## config.mk

```make
export PLATFORM = asap7
export DESIGN_NAME = alu_arbiter
export DESIGN_NICKNAME = d
export VERILOG_FILES = /design/src/rtl/alu_arbiter.sv
export SDC_FILE = /design/constraint.sdc
export NUM_CORES = 1
export LEC_CHECK = 0
export BUFFER_PORTS_ARGS = -buffer_cell BUFx2_ASAP7_75t_R
export CELL_PAD_IN_SITES_DETAIL_PLACEMENT = 0
export CELL_PAD_IN_SITES_GLOBAL_PLACEMENT = 1
export CORE_MARGIN = 1
export CORE_UTILIZATION = 35
export CORNER = TC
export CTS_CLUSTER_SIZE = 16
export DETAILED_ROUTE_END_ITERATION = 10
export GPL_ROUTABILITY_DRIVEN = 0
export PLACE_DENSITY_LB_ADDON = 0.1
export SYNTH_ARGS = -nofsm -noshare
export SYNTH_HDL_FRONTEND = slang
export SYNTH_SLANG_ARGS = --single-unit
```

## constraint.sdc

```tcl
# times in ps, capacitances in fF
create_clock -name clk -period 470 [get_ports clk]
set_input_delay 47 -clock clk [delete_from_list [all_inputs] [get_ports clk]]
set_output_delay 47 -clock clk [all_outputs]
set_load 0.5 [all_outputs]
```

## src/rtl/alu_arbiter.sv

```systemverilog
// Round-robin arbiter sharing one W-bit Alu between two requesters, with a registered response channel.
// Optional grant counters are enabled by defining ALU_ARB_STATS_EN.
//
// state | meaning
// IDLE  | waiting for a request; one ready asserted when any valid is present
// EXEC  | latched operands drive the Alu; result registered into rsp_*
// RESP  | response held until rsp_ready
module alu_arbiter #(
   parameter int W     = 32,
   parameter int CNT_W = 16
) (
   input  logic             clk,
   input  logic             rst_n,
   input  logic             req0_valid,
   output logic             req0_ready,
   input  logic [W-1:0]     req0_a,
   input  logic [W-1:0]     req0_b,
   input  logic [3:0]       req0_op,
   input  logic             req1_valid,
   output logic             req1_ready,
   input  logic [W-1:0]     req1_a,
   input  logic [W-1:0]     req1_b,
   input  logic [3:0]       req1_op,
   output logic             rsp_valid,
   input  logic             rsp_ready,
   output logic             rsp_id,
   output logic [W-1:0]     rsp_res,
   output logic             rsp_zero,
   output logic             busy,
   output logic [CNT_W-1:0] gnt_cnt0,
   output logic [CNT_W-1:0] gnt_cnt1
);

   typedef enum logic [1:0] {
      IDLE = 2'd0,
      EXEC = 2'd1,
      RESP = 2'd2
   } state_t;

   state_t         state;
   state_t         state_nxt;
   logic           prio;
   logic [W-1:0]   op_a;
   logic [W-1:0]   op_b;
   logic [3:0]     op_code;
   logic           op_id;
   logic           gnt_any;
   logic           gnt_id;
   logic [W-1:0]   alu_res;

   // Ready is gated by rst_n so nothing is accepted on a reset edge.
   always_comb begin
      gnt_id     = (req0_valid & req1_valid) ? prio : req1_valid;
      gnt_any    = rst_n & (state == IDLE) & (req0_valid | req1_valid);
      req0_ready = gnt_any & ~gnt_id;
      req1_ready = gnt_any & gnt_id;
   end

   always_comb begin
      state_nxt = state;
      case (state)
         IDLE:    if (gnt_any) state_nxt = EXEC;
         EXEC:    state_nxt = RESP;
         RESP:    if (rsp_ready) state_nxt = IDLE;
         default: state_nxt = IDLE;
      endcase
   end

   assign busy = (state != IDLE);

   always_comb begin
      alu_res = '0;
      case (op_code)
         4'b0010: alu_res = op_a + op_b;
         4'b0110: alu_res = op_a - op_b;
         4'b0111: alu_res = {{(W-1){1'b0}}, (op_a < op_b)};
         4'b0000: alu_res = op_a & op_b;
         4'b0001: alu_res = op_a | op_b;
         // 1 unless A is strictly positive as a signed value
         4'b0100: alu_res = {{(W-1){1'b0}}, (op_a[W-1] | (op_a == '0))};
         default: alu_res = '0;
      endcase
   end

   always_ff @(posedge clk) begin
      if (!rst_n) begin
         state     <= IDLE;
         prio      <= 1'b0;
         op_a      <= '0;
         op_b      <= '0;
         op_code   <= '0;
         op_id     <= 1'b0;
         rsp_valid <= 1'b0;
         rsp_id    <= 1'b0;
         rsp_res   <= '0;
         rsp_zero  <= 1'b0;
      end else begin
         state <= state_nxt;
         if (gnt_any) begin
            op_a    <= gnt_id ? req1_a  : req0_a;
            op_b    <= gnt_id ? req1_b  : req0_b;
            op_code <= gnt_id ? req1_op : req0_op;
            op_id   <= gnt_id;
            prio    <= ~gnt_id;
         end
         if (state == EXEC) begin
            rsp_valid <= 1'b1;
            rsp_id    <= op_id;
            rsp_res   <= alu_res;
            rsp_zero  <= (alu_res == '0);
         end else if (state == RESP && rsp_ready) begin
            rsp_valid <= 1'b0;
         end
      end
   end

`ifdef ALU_ARB_STATS_EN
   logic [CNT_W-1:0] cnt0;
   logic [CNT_W-1:0] cnt1;

   always_ff @(posedge clk) begin
      if (!rst_n) begin
         cnt0 <= '0;
         cnt1 <= '0;
      end else begin
         if (req0_ready && cnt0 != {CNT_W{1'b1}})
            cnt0 <= cnt0 + {{(CNT_W-1){1'b0}}, 1'b1};
         if (req1_ready && cnt1 != {CNT_W{1'b1}})
            cnt1 <= cnt1 + {{(CNT_W-1){1'b0}}, 1'b1};
      end
   end

   assign gnt_cnt0 = cnt0;
   assign gnt_cnt1 = cnt1;
`else
   assign gnt_cnt0 = '0;
   assign gnt_cnt1 = '0;
`endif

endmodule

```

==> impl_metrics.toml, run 1 <==
[floorplanning]
die_height_um = 23.8
core_um2 = 469
rows = 80
ios = 211
die_area_um2 = 564
die_w_um = 23.8
start_util_pct = 35.3

[cells_and_area]
layout_commonest_cell = "BUFx3"
nets = 1918
multi_input_area_um2 = 117
layout-drive-gt1-share_pct = 54.6
area_growth_pct = 20.8
post-route-util_pct = 42.7
seqCellArea_um2 = 31.2
num-fill-cells = 2592
antenna_cells = 0
stdcell_count = 1941
final_cell_mix = "252 x BUFx3, 182 x AO21x1, 177 x BUFx2"

[global_routing]
grt_max_degree = 70
grt_pass1_wl_mm = 7.54
grt.overflow.total = 0
grt_pass1_vias = 12959
grt_util_all_layers_pct = 10.8

[timing]
grt_setup_unrepaired = "true"
fin_hold_ws_ps = 15.9
fin_ws_ps = -58.0
finalCritPeriodShare_pct = 112
slew_viol_final = 0
setup_viol = 2
tns_ps = -84.0
skew_ps = 4.81
slew_headroom_pct = 45.8
tightestPinTransition_ps = 173
finalHoldViolCount = 0
min_period_ps = 528
fmax_mhz = 1890

[routing]
highest_layer = "M5"
drtIter0Drc = 411
drc = 0
vias = 14591
m4WireLength_um = 474
drt-pass1-iter-count = 4
route.m3.wl_mm = 2.10
wl_per_cell_um = 2.66
vias_per_cell = 7.52
wl_mm = 5.16
ant_nets = 0
wl_m2_mm = 2.44

[hold_path]
hp-start = "rsp_ready"
holdCritPathClass = "in -> reg"

[critical_path]
critical_path_required_ps = 518
crit_arrival_ps = 576
reg2reg_from = "op_b[0]$_SDFFE_PN0P_"
cp-end-kind = "register"
path_max_fanout = 4
critPathLaunch = "op_b[0]$_SDFFE_PN0P_"
startpoint_type = "register"
path_class = "reg -> reg"

[run_status]
violations = "setup timing"
status = "finished, violations left"

[pwr]
p_per_area_mw_per_mm2 = 6540
ir_drop_mv = 2.89
leakage_nw = 198

[placed_design]
port_buffers = 178
dp_hpwl_mm = 4.29
preCtsSetupSlack_ps = -74.2
dp_cells = 1920

[yosys]
ys_types = 48
netlist_instances = 1440
ys.flop_type = "DFFHQNx1"
synth_area_um2 = 166
synthArstFlopShare_pct = 0
avgSynthCellArea_um2 = 0.115
yosys_register_bits = 107
seq_area_frac_synth_pct = 18.8
ys_warn_count = 1

[clocking]
clk_pin_slew_ps = 24
root_buffer = "BUFx8"
cts_made_buffers = 9
cts_hold_buf = 0
clockBufferDepth = 2
cts_tree = "built"
insertion_delay_ps = 63
cts_max_level = 3
cts_num_sinks = 107

[job]
drv_cap = 0
## through the flow
stage               power, mW  cell area, um^2
finish                   1.31              200
global route             1.35              200
CTS                      1.31              200
detailed placement       1.10              196
global placement         1.10              196
floorplan               0.892              167
## Yosys cell counts, types with 2 or more instances
library cell    n  area, um^2
AND4x1         39        3.98
INVx1         112        4.90
MAJx2          62        8.14
BUFx4f          6       0.700
BUFx3          10       0.875
AO21x1        183        16.0
NAND2x1        77        6.74
BUFx6f          7        1.02
AND2x2        127        11.1
AOI22x1         6       0.875
XNOR2x1        11        1.92
OA21x2         48        4.90
OR4x2           2       0.233
XNOR2x2        56        8.98
OAI22x1        11        1.60
AO31x2          3       0.700
AOI21x1        16        1.87
NOR2x1         32        2.80
AOI211x1        6        1.05
OR3x1          30        2.62
BUFx2         128        9.33
OA211x2       118        13.8
OA222x2         3       0.525
AO22x1         13        1.71
OR4x1          23        2.35
XOR2x2         29        4.65
AO221x1        24        3.50
OA31x2          2       0.437
AOI221x1        3       0.612
OAI21x1        26        3.03
AND5x1          5       0.583
OR5x1           7       0.816
AO32x1         13        1.52
NAND3x1         3       0.481
AO211x2         6        1.40
DFFHQNx1      107        31.2
NOR3x1          4       0.642
AND3x1         25        2.19
OA22x2          3       0.437
AO222x2         5       0.875
OR2x2          42        3.67
## routing by layer
layer	GRT usage (%)	vias up
M1	-	5735
M2	29.5	7964
M3	18.2	778
M4	3.14	114
M5	2.39	0
M6	0	0
M7	0	-
## critical path: stages (launching register included)
cell and delay [ps]:
DFFHQNx1 56, INVx1 15, AND2x2 24, FAx1 21, MAJx2 33, MAJx2 31, BUFx6f 21, AOI221x1 20
XNOR2x2 39, AO222x2 40, OR5x1 42, OR4x1 37, OR4x1 38, OR5x1 43, OR4x1 37, AOI21x1 12
## state kept, by name (all words and copies together), names as in the netlist
name and flops:
prio 1, state 2, rsp_res 32, op_code 4
rsp_valid 1, op_id 1, rsp_id 1, op_b 32
rsp_zero 1, op_a 32
## worst paths after layout
kind	to	slack, ps	cells after the start
setup / recovery	rsp_zero$_SDFFE_PN0P_	-58	15
hold / removal	state[1]$_SDFFE_PN0P_	16	3
setup reg to reg	rsp_zero$_SDFFE_PN0P_	-58	15
hold reg to reg	prio$_SDFFE_PN0P_	66	1
## logic make-up (layout without fill, tap and decap cells)
kind of cell    Yosys count  after routing  share of synthesized area [%]
other cells               1             32                         0.0264
flops                   107            107                           18.8
simple gates            418            418                           23.2
compound gates          490            490                           33.2
fa+ha+maj                64             64                           5.12
xor+xnor                 96             96                           9.40
buf+inv                 264            574                           10.2
## power by group
group / internal [mW] / switching, mW / leakage, nW
Clock: 0.0968 / 0.114 / 3.85
Sequential: 0.308 / 0.0264 / 24.1
Combinational: 0.406 / 0.357 / 170
## final cells by class
| class | count | area share (%) |
|---|---|---|
| Sequential cell | 107 | 15.6 |
| Clock buffer | 10 | 1.01 |
| Clock inverter | 6 | 0.539 |
| Tap cell | 160 | 2.33 |
| Multi-Input combinational cell | 1068 | 58.7 |
| Timing Repair Buffer | 445 | 18.6 |
| Tie cell | 32 | 0.700 |
| Inverter | 113 | 2.48 |
## what timing repair did
| action | in CTS | in global routing |
|---|---|---|
| setup buffers | 2 | 3 |
| setup endpoints to repair | 2 | 3 |
| pin swaps | 6 | 1 |
| resized for setup | 0 | 0 |
Power figures use the tool's default switching activity.
==> run 2, diff against run 1 <==
--- a/config.mk
+++ b/config.mk
@@ -11,9 +11,11 @@
 export CORE_MARGIN = 1
 export CORE_UTILIZATION = 35
 export CORNER = TC
+export CTS_BUF_LIST = BUFx8_ASAP7_75t_R
 export CTS_CLUSTER_SIZE = 16
 export DETAILED_ROUTE_END_ITERATION = 10
 export GPL_ROUTABILITY_DRIVEN = 0
+export GPL_TIMING_DRIVEN = 0
 export PLACE_DENSITY_LB_ADDON = 0.1
 export SYNTH_ARGS = -nofsm -noshare
 export SYNTH_HDL_FRONTEND = slang
==> run 2 against run 1 <==
Against the previous run:
- the flow still finishes with violations (setup timing)
- sequential power fell by 2%
- critical path type unchanged
- global-route usage rose by 0.42 points
- critical endpoint unchanged
- register-to-register slack got worse by 5 ps
- worst setup slack got worse by 5.1 ps
- critical path depth fell by 1
- via count fell by 2.2%
- die area did not move
- fmax fell by 0.96%
==> impl_metrics.toml, run 2 (synthesis gave the netlist of run 1 again) <==
[run_status]
status = "finished, violations left"
violations = "setup timing"

[floorplanning]
die_w_um = 23.8
ios = 211
die_area_um2 = 564
core_um2 = 469
die_height_um = 23.8
start_util_pct = 35.3
rows = 80

[pwr]
p_sw_mw = 0.486
p_int_mw = 0.725
p_per_area_mw_per_mm2 = 6380
combPwrFrac_pct = 57.2
leakage_nw = 176
sw_frac_of_total_pct = 40.1
seqPwrFrac_pct = 27.0
clkPwrFrac_pct = 15.8
ir_drop_mv = 1.96

[job]
drv_cap = 0

[critical_path]
path_max_fanout = 5
reg2reg_to = "rsp_zero$_SDFFE_PN0P_"
critical_path_required_ps = 516
crit_chain = "INVx1, AND2x2, FAx1, MAJx2, MAJx2, XNOR2x2, AO222x2, OR4x1, OR5x1, OR4x1, OR4x1, OR5x1, OR4x1, AOI21x1"
path_class = "reg -> reg"
endpoint = "rsp_zero$_SDFFE_PN0P_"
critPathMaxStageDelay_ps = 57
cp_common_cell = "OR4x1"
r2r_cells = 14
reg2reg_from = "op_b[0]$_SDFFE_PN0P_"
crit_arrival_ps = 579
cp_slowest_cell = "DFFHQNx1"
startpoint_type = "register"
r2r_slack_ps = -63
cp-end-kind = "register"
critPathLaunch = "op_b[0]$_SDFFE_PN0P_"

[cells_and_area]
nets = 1822
layout_commonest_cell = "BUFx2"
final_cell_mix = "304 x BUFx2, 183 x AO21x1, 127 x AND2x2"
design_area_um2 = 190
reg_top3 = "op_a: 32 flops, op_b: 32 flops, rsp_res: 32 flops"
layout-drive-gt1-share_pct = 52.3
post-route-util_pct = 40.5
area_growth_pct = 14.6
num-fill-cells = 2625
antenna_cells = 0

[global_routing]
grt_util_all_layers_pct = 11.2
grt_pass1_wl_mm = 7.68
grt.overflow.total = 0
grt_pass1_vias = 12656
grt_max_degree = 21

[timing]
setup_viol = 1
finalCritPeriodShare_pct = 113
fin_ws_ps = -63.1
grt_setup_unrepaired = "true"
min_period_ps = 533
finalHoldViolCount = 0
skew_ps = 4.45
slew_viol_final = 0
tightestPinTransition_ps = 82.1
slew_headroom_pct = 74.3
tns_ps = -63.1
fin_hold_ws_ps = 13.8
fmax_mhz = 1880

[routing]
wl_m2_mm = 2.34
m4WireLength_um = 489
vias_per_cell = 7.73
route.m3.wl_mm = 2.41
ant_nets = 0
drtIter0Drc = 357
wl_mm = 5.38
drt-pass1-iter-count = 4
vias = 14265
wl_per_cell_um = 2.91
drc = 0

[clocking]
insertion_delay_ps = 62
clockBufferDepth = 2
cts_num_sinks = 107
cts_max_level = 3
clk_pin_slew_ps = 22
cts_hold_buf = 0
cts_made_buffers = 9
cts_tree = "built"
root_buffer = "BUFx8"

[placed_design]
port_buffers = 178
dpl_cell_area_um2 = 185
dp_hpwl_mm = 4.56

[hold_path]
min_delay_path_depth = 3
hp-start = "rsp_ready"
holdCritPathClass = "in -> reg"
## run 2: final cells by class
| cell class | instances | area (um^2) | share of cell area, % |
|---|---|---|---|
| multi-input combinational | 1068 | 117 | 61.9 |
| sequential | 107 | 31.2 | 16.5 |
| timing repair buffer | 198 | 14.8 | 7.79 |
| buffer | 151 | 12.1 | 6.36 |
| inverter | 113 | 4.99 | 2.63 |
| tap | 160 | 4.67 | 2.46 |
| clock inverter | 7 | 1.62 | 0.853 |
| clock buffer | 9 | 1.57 | 0.830 |
| tie | 32 | 1.40 | 0.737 |
## run 2: repair_timing
item	in CTS	in global routing
resized for setup	4	6
pin swaps	10	9
endpoints found under the setup margin	4	5
setup buffers	6	14
## run 2: power by group through the flow
stage	Clock, mW	Sequential [mW]	Combinational [mW]
5_1_grt	0.204	0.328	0.724
3_5_place_dp	0	0.339	0.678
4_1_cts	0.195	0.327	0.683
6_report	0.192	0.327	0.693
2_1_floorplan	0	0.335	0.558
3_3_place_gp	0	0.338	0.677
## run 2: metal layers
metal / global-route usage [%] / vias up / share of wire, %
M7: 0 / - / 0
M6: 0 / 0 / 0
M5: 2.44 / 0 / 2.7
M4: 3.13 / 120 / 9.1
M3: 21.2 / 806 / 45
M2: 28.0 / 7795 / 43
M1: - / 5544 / -
## run 2: worst min-delay path by stage
stage,end,slack [ps]
final,state[1]$_SDFFE_PN0P_,14
after global routing,state[1]$_SDFFE_PN0P_,10
after CTS,state[1]$_SDFFE_PN0P_,10
after detailed placement,prio$_SDFFE_PN0P_,66
after global placement,prio$_SDFFE_PN0P_,66
after floorplan,state[1]$_SDFFE_PN0P_,60
## run 2: critical path: cells and delay by family, from the launching register on
| family | cells | cell delay (ps) |
|---|---|---|
| simple gates | 7 | 259 |
| fa+ha+maj | 3 | 91 |
| buf+inv | 1 | 13 |
| flops | 1 | 57 |
| compound gates | 2 | 58 |
| xor+xnor | 1 | 38 |
## run 2: stage by stage
stage / setup slack, ps / power [mW] / instances
2_1_floorplan: -67.5 / 0.892 / 1471
3_3_place_gp: -115 / 1.02 / 1809
3_5_place_dp: -115 / 1.02 / 1809
4_1_cts: -68.5 / 1.20 / 1831
5_1_grt: -80.5 / 1.26 / 1845
6_report: -63.1 / 1.21 / 1845
